File: config.mk
export PLATFORM = asap7
export DESIGN_NAME = fake_cd_ctrl_flat
export DESIGN_NICKNAME = d
export VERILOG_FILES = /design/src/rtl/fake_cd_ctrl_if.sv /design/src/rtl/fake_cd_ctrl.sv /design/src/flat_wrapper.sv
export SDC_FILE = /design/constraint.sdc
export NUM_CORES = 1
export LEC_CHECK = 0
export ABC_AREA = 1
export CAP_MARGIN = 5
export CELL_PAD_IN_SITES_DETAIL_PLACEMENT = 1
export CELL_PAD_IN_SITES_GLOBAL_PLACEMENT = 1
export CORE_ASPECT_RATIO = 0.8
export CORE_UTILIZATION = 30
export CORNER = BC
export DETAILED_ROUTE_END_ITERATION = 8
export DONT_BUFFER_PORTS = 1
export PLACE_DENSITY = 0.56
export RECOVER_POWER = 25
export SETUP_SLACK_MARGIN = 15.0
export SLEW_MARGIN = 20
export SYNTH_ARGS = -nofsm -noshare
export SYNTH_HDL_FRONTEND = slang
export SYNTH_SLANG_ARGS = --single-unit
File: constraint.sdc
# times in ps, capacitances in fF
create_clock -name CLK -period 365 [get_ports CLK]
set_clock_uncertainty 20 [all_clocks]
set_input_delay 54.75 -clock CLK [delete_from_list [all_inputs] [get_ports CLK]]
set_output_delay 54.75 -clock CLK [all_outputs]
set_load 1 [all_outputs]
File: src/rtl/fake_cd_ctrl_if.sv
// fake_cd_ctrl_if: bridge <-> CD mechanism command, status and data strobe signals
interface fake_cd_ctrl_if;
  logic        COMM_SEND;
  logic [95:0] COMMAND;
  logic        STAT_GET;
  logic [7:0]  STATUS;
  logic [7:0]  CD_DATA;
  logic        CD_WR;
  modport master(output COMM_SEND, COMMAND, STAT_GET, input STATUS, CD_DATA, CD_WR);
  modport slave(input COMM_SEND, COMMAND, STAT_GET, output STATUS, CD_DATA, CD_WR);
endinterface

File: src/rtl/fake_cd_ctrl.sv
// fake_cd_ctrl: CD-ROM mechanism stand-in running TEST UNIT READY, REQUEST SENSE and READ(6); define FAKE_CD_TOC_EN to add READ TOC (0xDE)
module fake_cd_ctrl #(
  parameter int BYTE_GAP     = 8,
  parameter int SECTOR_BYTES = 2048
) (
  input logic           CLK,
  input logic           RES,
  fake_cd_ctrl_if.slave bus
);
  localparam int GW = $clog2(BYTE_GAP + 1);
  typedef enum logic [1:0] {S_IDLE, S_DATA, S_STAT} state_t;
  typedef enum logic [1:0] {K_RS, K_RD, K_TOC} kind_t;
  state_t        state_q, state_d;
  kind_t         kind_q, kind_d, nk, k_s;
  logic [20:0]   lba_q, lba_d, lba_s, lba_a;
  logic [8:0]    cnt_q, cnt_d, cnt_s;
  logic [8:0]    sec_q, sec_d, s_s;
  logic [10:0]   off_q, off_d, o_s;
  logic [1:0]    sel_q, sel_d, sel_s;
  logic [GW-1:0] gap_q, gap_d;
  logic          last_q, last_d;
  logic [7:0]    sense_q, sense_d;
  logic [7:0]    status_q, status_d;
  logic [7:0]    cd_data_q, cd_data_d;
  logic          cd_wr_q, cd_wr_d;
  logic [7:0]    op, b1, b2, b3, b4, byte_s, toc_b;
  logic          is_rs, is_rd, is_toc, is_tur, has_data, accept, fire, last_byte, wrap;
  logic          unused_cmd;
  assign op = bus.COMMAND[7:0];
  assign b1 = bus.COMMAND[15:8];
  assign b2 = bus.COMMAND[23:16];
  assign b3 = bus.COMMAND[31:24];
  assign b4 = bus.COMMAND[39:32];
  assign unused_cmd = ^{bus.COMMAND[95:40], b1[7:5], sel_s};
  assign is_tur = op == 8'h00;
  assign is_rs = op == 8'h03;
  assign is_rd = op == 8'h08;
`ifdef FAKE_CD_TOC_EN
  logic [31:0] toc_w;
  assign is_toc = op == 8'hDE && b1 <= 8'd2;
  assign toc_w = sel_s == 2'd0 ? 32'h0101_0000 : sel_s == 2'd1 ? 32'h6000_0000 : 32'h0002_0004;
  assign toc_b = toc_w[{~o_s[1:0], 3'b000} +: 8];
`else
  assign is_toc = 1'b0;
  assign toc_b = 8'h00;
`endif
  assign has_data = is_rs || is_rd || is_toc;
  assign nk = is_rs ? K_RS : is_toc ? K_TOC : K_RD;
  assign accept = state_q == S_IDLE && bus.COMM_SEND;
  // on the accept cycle the byte generator works from the incoming command, otherwise from the latched one
  assign k_s = accept ? nk : kind_q;
  assign lba_s = accept ? {b1[4:0], b2, b3} : lba_q;
  assign cnt_s = accept ? {b4 == 8'h00, b4} : cnt_q;
  assign sel_s = accept ? b1[1:0] : sel_q;
  assign s_s = accept ? 9'd0 : sec_q;
  assign o_s = accept ? 11'd0 : off_q;
  assign lba_a = lba_s + 21'(s_s);
  assign byte_s = k_s == K_RD ? lba_a[7:0] ^ o_s[7:0] :
                  k_s == K_RS ? (o_s == 11'd0 ? 8'h70 : o_s == 11'd2 ? sense_q : 8'h00) : toc_b;
  assign wrap = k_s == K_RD && o_s == 11'(SECTOR_BYTES - 1);
  assign last_byte = k_s == K_RD ? wrap && s_s == cnt_s - 9'd1 : k_s == K_RS ? o_s == 11'd17 : o_s == 11'd3;
  assign fire = (accept && has_data && BYTE_GAP == 1) || (state_q == S_DATA && !last_q && gap_q == GW'(1));
  // next-state: command accept, byte pacing, completion and status handshake
  always_comb begin
    state_d = state_q;
    kind_d = kind_q;
    lba_d = lba_q;
    cnt_d = cnt_q;
    sec_d = sec_q;
    off_d = off_q;
    sel_d = sel_q;
    gap_d = gap_q;
    last_d = last_q;
    sense_d = sense_q;
    status_d = status_q;
    cd_data_d = cd_data_q;
    cd_wr_d = 1'b0;
    if (accept) begin
      kind_d = nk;
      lba_d = {b1[4:0], b2, b3};
      cnt_d = {b4 == 8'h00, b4};
      sel_d = b1[1:0];
      sec_d = '0;
      off_d = '0;
      last_d = 1'b0;
      gap_d = GW'(BYTE_GAP - 1);
      state_d = has_data ? S_DATA : S_STAT;
      status_d = has_data ? status_q : is_tur ? 8'h00 : 8'h02;
      sense_d = has_data || is_tur ? sense_q : 8'h05;
    end
    if (state_q == S_DATA) begin
      state_d = last_q ? S_STAT : S_DATA;
      status_d = last_q ? 8'h00 : status_q;
      sense_d = last_q && kind_q == K_RS ? 8'h00 : sense_q;
      gap_d = gap_q - GW'(1);
    end
    if (fire) begin
      cd_wr_d = 1'b1;
      cd_data_d = byte_s;
      gap_d = GW'(BYTE_GAP);
      last_d = last_byte;
      off_d = wrap ? 11'd0 : o_s + 11'd1;
      sec_d = wrap ? s_s + 9'd1 : s_s;
    end
    if (state_q == S_STAT && bus.STAT_GET) state_d = S_IDLE;
  end
  // state and registered outputs; reset aborts any transfer at once
  always_ff @(posedge CLK or posedge RES) begin
    if (RES) begin
      state_q <= S_IDLE;
      kind_q <= K_RS;
      lba_q <= '0;
      cnt_q <= '0;
      sec_q <= '0;
      off_q <= '0;
      sel_q <= '0;
      gap_q <= '0;
      last_q <= 1'b0;
      sense_q <= 8'h00;
      status_q <= 8'h00;
      cd_data_q <= 8'h00;
      cd_wr_q <= 1'b0;
    end else begin
      state_q <= state_d;
      kind_q <= kind_d;
      lba_q <= lba_d;
      cnt_q <= cnt_d;
      sec_q <= sec_d;
      off_q <= off_d;
      sel_q <= sel_d;
      gap_q <= gap_d;
      last_q <= last_d;
      sense_q <= sense_d;
      status_q <= status_d;
      cd_data_q <= cd_data_d;
      cd_wr_q <= cd_wr_d;
    end
  end
  assign bus.STATUS = status_q;
  assign bus.CD_DATA = cd_data_q;
  assign bus.CD_WR = cd_wr_q;
endmodule

File: src/flat_wrapper.sv
// flat-port wrapper written by rule: the top's interface ports become plain ports
module fake_cd_ctrl_flat 
#(
  parameter int BYTE_GAP     = 8,
  parameter int SECTOR_BYTES = 2048
)
  (CLK, RES, bus_COMM_SEND, bus_COMMAND, bus_STAT_GET, bus_STATUS, bus_CD_DATA, bus_CD_WR);
  fake_cd_ctrl_if bus_i ();
  input logic CLK;
  input logic RES;
  input wire logic [$bits(bus_i.COMM_SEND)-1:0] bus_COMM_SEND;
  input wire logic [$bits(bus_i.COMMAND)-1:0] bus_COMMAND;
  input wire logic [$bits(bus_i.STAT_GET)-1:0] bus_STAT_GET;
  output wire logic [$bits(bus_i.STATUS)-1:0] bus_STATUS;
  output wire logic [$bits(bus_i.CD_DATA)-1:0] bus_CD_DATA;
  output wire logic [$bits(bus_i.CD_WR)-1:0] bus_CD_WR;
  assign bus_i.COMM_SEND = bus_COMM_SEND;
  assign bus_i.COMMAND = bus_COMMAND;
  assign bus_i.STAT_GET = bus_STAT_GET;
  assign bus_STATUS = bus_i.STATUS;
  assign bus_CD_DATA = bus_i.CD_DATA;
  assign bus_CD_WR = bus_i.CD_WR;
  fake_cd_ctrl #(.BYTE_GAP(BYTE_GAP), .SECTOR_BYTES(SECTOR_BYTES)) u_core (.CLK(CLK), .RES(RES), .bus(bus_i));
endmodule
==> Word level (Yosys, flattened, before mapping) <==
Index checks and enable logic that the tools add are counted.
W data, S select, Z words.
{ "classes": {"add_sub_neg": 5, "n_eq_ne": 15, "muxes": 36, "n_bitwise": 1, "n_reduce_logical": 22} }
{ "op_table": {"columns": ["op", "count"], "rows": [
  ["$mux W8", 12],
  ["$mux W9", 4],
  ["$mux W11", 3],
  ["$eq A11 B2 Y1 const B", 2],
  ["$mux W21", 1],
  ["$logic_not A8 Y1", 2],
  ["$mux W2", 7],
  ["$mux W4", 3],
  ["$add A11 B1 Y11 const B", 1],
  ["$eq A11 B11 Y1 const B", 1],
  ["$eq A11 B5 Y1 const B", 1],
  ["$logic_not A11 Y1", 1],
  ["$add A9 B1 Y9 const B", 1],
  ["$eq A9 B9 Y1", 1],
  ["$sub A9 B1 Y9 const B", 1],
  ["$add A8 B8 Y8", 1],
  ["$eq A8 B2 Y1 const B", 1],
  ["$eq A8 B4 Y1 const B", 1],
  ["$xor A8 B8 Y8", 1],
  ["$logic_and A1 B1 Y1", 7],
  ["$logic_not A2 Y1", 3],
  ["$mux W1", 6],
  ["$reduce_and A3 Y1", 2],
  ["$reduce_bool A3 Y1", 2],
  ["other kinds (9)", 14]
]} }
{ "word_totals": {"register_bits": 84, "input_bits": 100, "wordCells": 91} }

==> Logic depth before layout (Yosys ltp) <==
Gate-level depths: netlist of run 1.
{ "depth": {"ltp_word": 8, "mapped_depth": 15} }

==> Worst setup path before layout of run 1 <==
Ideal clock, no wire load.
{ "synth_timing": {"path_kind": "register -> register", "start": "register u_core.state_q[1]", "end": "register u_core.cd_data_q[5] (netlist: u_core.bus.CD_DATA[5])", "setup_time_ps": 15.3, "arrival_ps": 262.6, "path_slack_ps": 67.2, "stages_incl_launch_ff": 13, "path_buffers": 1, "path_cell_list": "DFFASRHQNx1 > NAND2x2 > NOR2x2 > BUFx12f > NOR2x2 > INVx4 > OR2x2 > MAJx2 > OA21x2 > OAI21x1 > XOR2x2 > XOR2x1 > OAI21x1"} }
{ "synth_between": {"elab_chain_cells": 8} }
{ "synth_rtl": {"columns": ["element", "line_no", "rtl"], "rows": [
  ["start, declared", "fake_cd_ctrl.sv:13", "state_t state_q, state_d;"],
  ["start signal, assigned", "fake_cd_ctrl.sv:124", "state_q <= state_d;"],
  ["parallel branches: the longest is 8 deep, another holds $add A8 B8 Y8", null, null],
  ["end signal, assigned", "fake_cd_ctrl.sv:135", "cd_data_q <= cd_data_d;"],
  ["end, declared", "fake_cd_ctrl.sv:24", "logic [7:0] cd_data_q, cd_data_d;"]
]} }
Several ways; the timed one is not identified.
A chain may end at the register's enable or synchronous reset.

==> Final worst setup path of run 1 <==
{ "layout_timing": {"start": "register u_core.state_q[1]", "end": "register u_core.sec_q[8]"} }
{ "layout_between": {"elab_chain_cells": 7} }
{ "layout_rtl": {"columns": ["element", "line_no", "rtl"], "rows": [
  ["parallel branches: the longest is 6 deep, another holds $add A9 B1 Y9", null, null],
  ["$mux W9 (*)", "fake_cd_ctrl.sv:97", "if (fire) begin"],
  ["via u_core.sec_d[8]", "fake_cd_ctrl.sv:17", "logic [8:0] sec_q, sec_d, s_s;"],
  ["end signal, assigned", "fake_cd_ctrl.sv:114", "sec_q <= '0;"],
  ["end signal, assigned", "fake_cd_ctrl.sv:128", "sec_q <= sec_d;"],
  ["end, declared", "fake_cd_ctrl.sv:17", null]
]} }
Mark *: on every way through the listed nets, which the timed path passes.

==> results of run 1 <==
[through the flow]
step                hold WS, ps  instances  util [%]  power [mW]
floorplan                  16.4        518         -       0.909
global placement           17.8        601      33.1       0.950
detailed placement         18.3        601      33.1       0.956
CTS                       0.181        632      34.6        1.18
global route              0.247        639      34.9        1.22
finish                     2.11        639      34.9        1.17
[critical path, cell delays in order (launching register included)]
cell,delay (ps)
DFFASRHQNx1,53
AND2x4,24
NAND2x2,25
BUFx3,31
AND3x1,19
NAND2x1,13
NOR2x2,14
NAND2x2,18
NOR3x2,17
NAND3x2,22
NOR3x2,17
NAND2x1,13
NAND2x1,13
NAND2x2,8
[kinds of logic after synthesis]
group / count (synthesis) / share of synthesized area (%)
compound gates: 104 / 18.4
flops: 57 / 35.7
xor+xnor: 31 / 8.29
simple gates: 159 / 28.0
other cells: 2 / 0.145
buf+inv: 102 / 9.21
fa+ha+maj: 1 / 0.217
[path summary, 6_finish.rpt]
check                      cells after the start               endpoint  slack [ps]
max in group asynchronous                      2  u_core.bus.CD_DATA[7]         243
setup reg to reg                              13        u_core.sec_q[8]          29
hold / removal                                 3        u_core.cnt_q[0]           2
hold reg to reg                                1   u_core.bus.STATUS[1]          19
setup / recovery                              13        u_core.sec_q[8]          29
min in group asynchronous                      2      u_core.state_q[1]          20
[power breakdown]
part	internal [mW]	total, mW	switching [mW]
Combinational	0.253	0.635	0.382
Sequential	0.282	0.323	0.0405
Clock	0.122	0.213	0.0908
[cell usage in the layout (no fill, tap or decap), types with 3 or more instances in the layout]
master	count
AND3x1	9
OA21x2	12
AOI21x1	19
AND5x1	3
OAI21x1	33
NAND3x1	9
BUFx3	6
NOR2x2	8
NAND2x2	7
TIELOx1	7
BUFx2	23
INVx1	81
BUFx8	3
BUFx4	9
DFFASRHQNx1	57
XOR2x1	3
TIEHIx1	57
XOR2x2	26
NOR2x1	50
OR4x1	7
AO21x1	32
NOR3x2	4
AND2x2	11
NAND2x1	40
AND4x1	4
[per-layer routing]
layer / global-route usage [%] / vias to the layer above
M1: - / 1541
M2: 15.2 / 2293
M3: 11.5 / 113
M4: 2.33 / 29
M5: 1.68 / 0
M6: 0 / 0
M7: 0 / -
[sequential cells by signal, summed over array words and instances, names as in the netlist]
| register | count |
|---|---|
| u_core.lba_q | 8 |
| u_core.sense_q | 1 |
| u_core.state_q | 2 |
| u_core.off_q | 11 |
| u_core.sec_q | 9 |
| u_core.kind_q | 2 |
| u_core.gap_q | 4 |
| u_core.last_q | 1 |
| u_core.bus.CD_DATA | 8 |
| u_core.bus.CD_WR | 1 |
| u_core.bus.STATUS | 1 |
| u_core.cnt_q | 9 |
[what timing repair did]
action                                  CTS  global route
hold endpoints to repair                 14             5
endpoints found under the setup margin    0             3
hold buffers                             15             5
setup buffers                             0             2
[cell usage after synthesis (2+ instances only)]
cell type | instances | area share (%)
AND4x1 | 4 | 0.68
DFFASRHQNx1 | 57 | 36
BUFx6f | 2 | 0.48
XOR2x1 | 3 | 0.87
XOR2x2 | 26 | 6.9
BUFx3 | 2 | 0.29
NAND2x2 | 7 | 1.7
BUFx2 | 10 | 1.2
OR2x2 | 2 | 0.29
NAND3x1 | 9 | 2.4
AO32x1 | 2 | 0.39
NOR2x2 | 8 | 1.9
XNOR2x2 | 2 | 0.53
AND5x1 | 3 | 0.58
AND3x1 | 9 | 1.3
NOR2x1 | 50 | 7.2
AO22x1 | 2 | 0.43
NAND2x1 | 40 | 5.8
AO21x1 | 32 | 4.6
AND2x2 | 11 | 1.6
AND2x4 | 2 | 0.48
INVx1 | 81 | 5.9
NOR3x2 | 4 | 1.9
OR4x1 | 7 | 1.2
OAI21x1 | 33 | 6.4
OA21x2 | 12 | 2.0
AOI21x1 | 19 | 3.7
INVx4 | 2 | 0.29
[area by class of cell]
type | count | area share, %
tie | 64 | 4.08
multi-input combinational | 295 | 48.5
sequential | 57 | 31.5
clock buffer | 15 | 2.66
tap | 92 | 3.91
inverter | 86 | 5.83
timing repair buffer | 29 | 3.42
clock inverter | 1 | 0.106
==> impl_results.md, run 1 <==
- CTS Root Cell: BUFx4
- Synthesized flop and latch total: 57
- # rows: between 40 and 50
- Share of cells above drive strength 1: a little under a quarter
- Min Tclk post-route: 336 ps
- Unrepaired setup endpoints after global routing: false
- Vias in the first global route: between 3000 and 4000
- Routed M3 length: roughly 580 um
- Total negative slack: 0 ps
- Critical Path End Type: flop
- GPL Wtd Cong: around 0.52
- Crit path max fanout: 15
- Crit. Startpoint: u_core.state_q[1]
- HP Class: in -> reg
- Sequential cell area: about 22 um2
- Port Buffers: 0
- Final setup violation count: 0
- Synth warn: 1
- Number of nets in the layout: around 640
- Max Root-Sink Buffers: 2
- FMAX: approximately 3000 MHz
- Global-route wire length before repair: around 2000 um
- Clk sinks: 57
- Async set or reset register ratio after synthesis: 100%
- Routed WL: between 1000 and 1500 um
- Layout overhead on the synthesized area: 13.3%
- Area after DPL: 65.0 um2
- Vias per cell: 6.22
- RR Startpoint: u_core.state_q[1]
- Period utilization: a little over 90%
- Pre-Repair DR Iteration Count: 4
- Fin. Hold Viols: 0
- Routed wl M4: approximately 74 um
- Worst setup path class: reg -> reg
- Worst path required time: 378 ps
- Status: finished clean
- Initial cell density of the core: a little under a third
- Most used DFF post-synth: DFFASRHQNx1
- Die area: roughly 260 um2
- Die width: roughly 18 um
- CTS resizes: 0
- LEAKAGE: between 30 and 40 nW
- Ant diodes: 0
- Core Box Area: 197 um2
- Worst skew pair latency: 47 ps
- Max Used Layer: M5
- Slew Viols, Final: 0
- WL per Instance: about 2.0 um
- DRC viols: 0
- Worst VDD drop: around 5.3 mV
- I/O pin count: 117
- DP HPWL: roughly 990 um
- Clock transition at the registers of the reported paths: 15 ps
- Synthesized cell area: 60.5 um2
- Post-placement setup slack: between 20 and 25 ps
- CTS HTree Levels: 3
- Post-Syn Instances: between 400 and 500
- HP Start: bus_COMMAND[32]
- GRT Residual Overflow: 0
- CTS tree: built
- # Max-Cap Violations: 0
- Total GRT Usage: under 10%
- Starting DRT DRC Count: 109
- Post-synth cell types: between 40 and 50
- Startpoint types: flop
- Sequential fraction of the synthesis area: a little over a third
- Via count: between 3000 and 4000
- CP Data Arrival Time: around 350 ps
- Slew HR: 24.8%
- Final WS setup: about 29 ps
- Avg Synthesized Cell Area: ~0.13 um2
- CTS buffer count: 9
- WL M2: slightly above 600 um
- Cell area after layout: 68.5 um2
- Fillers: between 1000 and 1500
- Die Y: ~15 um
- Pwr/cell area: 17100 mW/mm2
- Post-route antenna net violation count: 0
- Slew @ Worst Pin: ~240 ps
- Largest net degree at the start of global routing: 58
- Multi-input combinational cell area: around 33 um2
Power figures use the tool's default switching activity.
==> inputs of run 2 (changes only) <==
Settings changed: CORE_ASPECT_RATIO 0.8 to 1.1, CTS_CLUSTER_SIZE from default to 24.
==> run 2 against run 1 <==
Maximum frequency is 0.34% higher. Largest cell class unchanged. Highest routed layer unchanged. Sequential share of layout area down 0.054 points. Largest power group unchanged. Combinational power barely moved. Critical path depth up 1. Wire length fell by 3.4%.
==> impl_results.md, run 2 (synthesized netlist as in run 1, its figures left out) <==
- Routed M3 length: 655 um (+14%)
- CP top delay family: simple AND/OR/NAND/NOR gates
- Largest Register: u_core.off_q
- Post-placement setup slack: 20.6 ps (-3.80 ps)
- Startpoint types: flop
- CTS tree: built
- HP Class: in -> reg
- WL per Instance: 1.92 um (-5.2%)
- Crit path max fanout: 12 (-3)
- Largest register FFs: 11 (unchanged)
- Clk pwr share: 15.9% (-2.3 points)
- Area after DPL: 65.7 um2 (+1.1%)
- Worst setup path class: reg -> reg
- Critical Path End Type: flop
- P_int: 638 uW (-2.9%)
- CTS HTree Levels: 3 (unchanged)
- Min Tclk post-route: 335 ps (-1.14 ps)
- Worst skew pair latency: 46 ps (about the same)
- I/O pin count: 117 (unchanged)
- Clk sinks: 57 (unchanged)
- Die Y: 16.9 um (+15%)
- Vias in the first global route: 3997 (+2.5%)
- Cell area after layout: 68.7 um2 (+0.17%)
- # rows: 54 (+17%)
- CTS Root Cell: BUFx4
- Buf+Inv Stages, Crit Path: 1 (unchanged)
- Final setup violation count: 0 (unchanged)
- Crit-path most repeated cell: NAND2x2
- Part of the power in registers: 28.5% (+0.9 points)
- Routed wl M4: 44 um (-41%)
- WL M2: 499 um (-18%)
- FMAX: 2990 MHz (+0.34%)
- Commonest non-fill, non-tap cell in the layout: INVx1
- Pre-Repair DR Iteration Count: 3 (-1)
- GRT Residual Overflow: 0 (unchanged)
- Worst stage delay on the critical path: 56 ps (+3 ps)
- DP HPWL: 983 um (-0.57%)
- Fin. Hold Viols: 0 (unchanged)
- Vias per cell: 6.03 (-3.1%)
- Starting DRT DRC Count: 30 (-72%)
- LEAKAGE: 34.6 nW (-0.51%)
- Most frequent cells in the layout: INVx1, DFFASRHQNx1, TIEHIx1
- Worst VDD drop: 3.08 mV (-42%)
- Global-route wire length before repair: 2010 um (-2.0%)
- CP Data Arrival Time: 346 ps (-2 ps)
- Slew @ Worst Pin: 143 ps (-97.7 ps)
- Core Box Area: 197 um2 (+0.16%)
- Multi-input combinational cell area: 33.2 um2 (unchanged)
- Number of nets in the layout: 641 (-0.16%)
- # Max-Cap Violations: 0 (unchanged)
- Ant diodes: 0 (unchanged)
- Slowest cell on crit path: DFFASRHQNx1
- Slew Viols, Final: 0 (unchanged)
- Post-route antenna net violation count: 0 (unchanged)
- Unrepaired setup endpoints after global routing: false
- DRC viols: 0 (unchanged)
- Routed WL: 1250 um (-3.4%)
- Status: finished clean
- Period utilization: 91.7% (-0.31 points)
- Pwr/cell area: 16700 mW/mm2 (-2.3%)
- Sequential cell area: 21.6 um2 (unchanged)
- Largest regs: u_core.off_q (11), u_core.cnt_q (9), u_core.sec_q (9)
- Initial cell density of the core: 30.7% (-0.050 points)
- Die width: 15.5 um (-13%)
- Total negative slack: 0 ps (unchanged)
- Fillers: 1179 (+2.6%)
- Max Root-Sink Buffers: 2 (unchanged)
- CTS buffer count: 9 (unchanged)
- Share of cells above drive strength 1: 22.7% (-0.57 points)
- GPL Wtd Cong: 0.546 (+6.1%)
- Worst path required time: 377 ps (about the same)
- Final WS setup: 30.5 ps (+1.14 ps)
- Die area: 262 um2 (-0.11%)
- P_sw: 507 uW (-1.2%)
- Clock transition at the registers of the reported paths: 15 ps (about the same)
- Layout overhead on the synthesized area: 13.5%
- Total GRT Usage: 6.09% (-0.17 points)
- Slew HR: 55.3% (+31 points)
- Worst path cell trace: NAND2x2 -> NOR2x2 -> BUFx6f -> NOR2x2 -> AND2x2 -> NAND2x2 -> NOR3x2 -> NAND2x2 -> NOR3x2 -> NAND3x2 -> NOR3x2 -> NAND2x1 -> NAND2x1 -> NAND2x2
- Via count: 3925 (-1.3%)
- Port Buffers: 0 (unchanged)
- Comb pwr share: 55.6% (+1.3 points)
- Largest net degree at the start of global routing: 37 (-36%)
- Switching Share: 44.3% (+0.43 points)
[run 2: final cells by class]
cell class	instances	area share, %
inverters	86	5.82
tie cells	64	4.08
multi-input cells	295	48.4
well taps	108	4.59
flip-flops and latches	57	31.5
repair buffers	28	3.46
clock buffers	13	2.21
[run 2: power groups by stage]
stage	logic [mW]	clock network (mW)	registers (mW)
final	0.636	0.182	0.326
after global routing	0.672	0.194	0.331
after CTS	0.636	0.187	0.327
after detailed placement	0.630	0	0.332
after global placement	0.625	0	0.332
after floorplan	0.585	0	0.324
[run 2: path summary, 6_finish.rpt]
| check | start | to | slack [ps] | cells past startpoint |
|---|---|---|---|---|
| worst max-delay path | u_core.state_q[1] | u_core.sec_q[8] | 30 | 14 |
| worst min-delay path | bus_COMMAND[25] | u_core.lba_q[1] | 3 | 3 |
| worst max register to register | u_core.state_q[1] | u_core.sec_q[8] | 30 | 14 |
| worst min register to register | u_core.bus.STATUS[1] | u_core.bus.STATUS[1] | 19 | 1 |
| max in group asynchronous | RES | u_core.sec_q[6] | 214 | 2 |
| min in group asynchronous | RES | u_core.gap_q[2] | 8 | 1 |
[run 2: worst min-delay path, delay by kind of cell]
family	cells	cell delay, ps
AOI/OAI and AO/OA	1	17
buffers and inverters	2	9
[run 2: what timing repair did]
| item | CTS | global route |
|---|---|---|
| setup buffers | 0 | 4 |
| hold endpoints to repair | 14 | 0 |
| gates resized for setup | 0 | 0 |
| endpoints found under the setup margin | 0 | 5 |
| hold buffers | 16 | 0 |
[run 2: stage by stage]
stage / util (%) / power [mW] / cells / hold slack (ps)
6_report: 34.9 / 1.15 / 651 / 2.75
3_5_place_dp: 33.4 / 0.962 / 618 / 19.0
3_3_place_gp: 33.4 / 0.957 / 618 / 18.2
2_1_floorplan: - / 0.909 / 518 / 16.4
4_1_cts: 34.7 / 1.15 / 647 / 1.02
5_1_grt: 34.9 / 1.20 / 651 / 0.344
[run 2: metal layers]
| metal | up-vias | global-route usage, % | share of wire (%) |
|---|---|---|---|
| M3 | 93 | 13.0 | 52 |
| M1 | 1536 | - | - |
| M2 | 2251 | 12.8 | 40 |
| M5 | 0 | 2.37 | 3.8 |
| M7 | - | 0 | 0 |
| M6 | 0 | 0 | 0 |
| M4 | 45 | 1.49 | 3.5 |
==> inputs of run 3 (changes only) <==
Settings changed: CORE_MARGIN from default to 2.5, CORE_UTILIZATION 30 to 50, CTS_CLUSTER_DIAMETER from default to 15, PLACE_DENSITY 0.56 to 0.84.
==> run 3 against run 2 <==
Via count rose by 3.4%. Count of clock-buffer cells in the layout increased by 3. First-iteration DRC count rose to 2.6 times the previous value. Register-to-register slack hardly changed. Design area rose by 1.3%. Critical endpoint unchanged.
==> impl_results.md, run 3 (synthesized netlist as in run 1, its figures left out) <==
- Status: finished clean
- GRT Residual Overflow: 0 (unchanged)
- LEAKAGE: 36.3 nW (+4.9%)
- Die Y: 16.5 um (-2.1%)
- CTS Root Cell: BUFx4
- R2R Path End: u_core.sec_q[8]
- Worst stage delay on the critical path: 55 ps (about the same)
- Worst R2R Path Depth: 14 (unchanged)
- Final core utilization: 60.3% (+25 points)
- Routed wl M4: 76 um (+73%)
- Initial cell density of the core: 52.4% (+22 points)
- CP Data Arrival Time: 347 ps (about the same)
- Die width: 15.5 um (-0.33%)
- HP Start: bus_COMMAND[25]
- DRC viols: 0 (unchanged)
- Die area: 256 um2 (-2.4%)
- Max Root-Sink Buffers: 2 (unchanged)
- Worst path required time: 377 ps (about the same)
- DP HPWL: 990 um (+0.75%)
- Worst Hold Depth: 3 (unchanged)
- Fin. Hold Viols: 0 (unchanged)
- RR Startpoint: u_core.state_q[1]
- Startpoint types: flop
- Worst setup path class: reg -> reg
- Largest regs: u_core.off_q (11), u_core.cnt_q (9), u_core.sec_q (9)
- HP Class: in -> reg
- Clock transition at the registers of the reported paths: 15 ps (about the same)
- Core Box Area: 115 um2 (-41%)
- Pwr/cell area: 17700 mW/mm2 (+6.0%)
- Critical Path End Type: flop
- Ant diodes: 0 (unchanged)
- Worst skew pair latency: 46 ps (about the same)
- Clk sinks: 57 (unchanged)
- Total negative slack: 0 ps (unchanged)
- Slew @ Worst Pin: 194 ps (+50.8 ps)
- Slew Viols, Final: 0 (unchanged)
- Unrepaired setup endpoints after global routing: false
- Port Buffers: 0 (unchanged)
- Vias per cell: 6.35 (+5.3%)
- Slowest cell on crit path: DFFASRHQNx1
- Global-route wire length before repair: 2020 um (+0.75%)
- Pre-Repair DR Iteration Count: 3 (unchanged)
- Crit path max fanout: 9 (-3)
- Worst path cell trace: NAND2x2 -> NOR2x2 -> BUFx3 -> NOR2x2 -> INVx3 -> OAI21x1 -> NOR2x2 -> NAND2x2 -> NOR3x2 -> NAND3x2 -> NOR3x2 -> NAND2x1 -> NAND2x1 -> NAND2x2
- CTS resizes: 0 (unchanged)
- Worst VDD drop: 6.94 mV (+130%)
- # rows: 41 (-24%)
- Fillers: 893 (-24%)
- Commonest non-fill, non-tap cell in the layout: INVx1
- Largest net degree at the start of global routing: 58 (+57%)
- Layout overhead on the synthesized area: 14.9%
- # Max-Cap Violations: 0 (unchanged)
- Largest Register: u_core.off_q
- Buf+Inv Stages, Crit Path: 2 (+1)
- WL per Instance: 1.96 um (+2.4%)
- Share of cells above drive strength 1: 24.6% (+1.9 points)
- Period utilization: 91.7% (about the same)
- Routed M3 length: 693 um (+5.8%)
- CTS HTree Levels: 3 (unchanged)
- Via count: 4057 (+3.4%)
- CTS buffer count: 9 (unchanged)
- WL M2: 417 um (-16%)
- Post-route antenna net violation count: 0 (unchanged)
- CP top delay family: simple AND/OR/NAND/NOR gates
- Largest register FFs: 11 (unchanged)
- I/O pin count: 117 (unchanged)
- Number of cells on the critical path: 14 (unchanged)
- Hold_ws: 1.97 ps (-0.785 ps)
- Total GRT Usage: 6.03% (-0.063 points)
- Setup slack, reg-to-reg: 30 ps (about the same)
- Starting DRT DRC Count: 79 (+160%)
- Min Tclk post-route: 335 ps (+0.163 ps)
- GPL Wtd Cong: 0.565 (+3.5%)
- FMAX: 2990 MHz (about the same)
- Routed WL: 1260 um (+0.56%)
- CTS tree: built
- Vias in the first global route: 4087 (+2.3%)
- Number of nets in the layout: 652 (+1.7%)
- Final WS setup: 30.3 ps (-0.163 ps)
- Hold Path End: u_core.lba_q[1]
- Post-placement setup slack: 24.9 ps (+4.30 ps)
- Slew HR: 39.5% (-16 points)
- Most frequent cells in the layout: INVx1, DFFASRHQNx1, TIEHIx1
- Final setup violation count: 0 (unchanged)
## run 3: cell count changes in the layout (fill, tap and decap cells not counted), sizes merged
cell,previous run,this run
BUF,41,55
## run 3: cell type report
class                   count  area (um2)  area share (%)
tie cells                  64        2.80            4.03
clock buffers              16        2.11            3.04
inverters                  86        3.99            5.75
flip-flops and latches     57        21.6            31.1
repair buffers             39        3.40            4.89
multi-input cells         295        33.2            47.8
well taps                  82        2.39            3.44
## run 3: how the worst max path moves through the flow
stage / start / endpoint
floorplan: u_core.state_q[1] / u_core.bus.CD_DATA[5]
global placement: u_core.state_q[1] / u_core.sec_q[8]
detailed placement: u_core.state_q[1] / u_core.sec_q[8]
CTS: u_core.state_q[1] / u_core.sec_q[8]
global route: u_core.state_q[1] / u_core.sec_q[8]
finish: u_core.state_q[1] / u_core.sec_q[8]
## run 3: where the power goes
group          leakage [nW]  total [mW]  internal, mW  switching, mW
clock network          1.76       0.233         0.145         0.0878
registers              6.21       0.327         0.282         0.0449
logic                  28.3       0.670         0.281          0.389
## run 3: metal layers
layer	part of all wire [%]	vias to the layer above	track usage, %
M5	5.3	0	2.91
M2	33	2280	11.2
M7	0	-	0
M4	6.1	49	1.54
M3	55	167	13.5
M1	-	1561	-
M6	0	0	0
## run 3: worst register-to-register path, stage by stage (launching register included)
cell         delay [ps]
DFFASRHQNx1          55
NAND2x2              28
NOR2x2               26
BUFx3                28
NOR2x2               13
INVx3                 9
OAI21x1              13
NOR2x2               18
NAND2x2              19
NOR3x2               17
NAND3x2              23
NOR3x2               17
NAND2x1              13
NAND2x1              13
NAND2x2               8
## run 3: repair_timing
action,in CTS,in global routing
setup buffers,0,14
hold buffers,16,0
endpoints found under the hold margin,14,0
setup endpoints to repair,0,2
## run 3: metrics by stage
stage / instances / area (um2) / total power [mW]
after floorplan: 518 / 63.2 / 0.909
after global placement: 593 / 65.0 / 0.948
after detailed placement: 593 / 65.0 / 0.961
after CTS: 625 / 68.2 / 1.20
after global routing: 639 / 69.5 / 1.28
final: 639 / 69.5 / 1.23
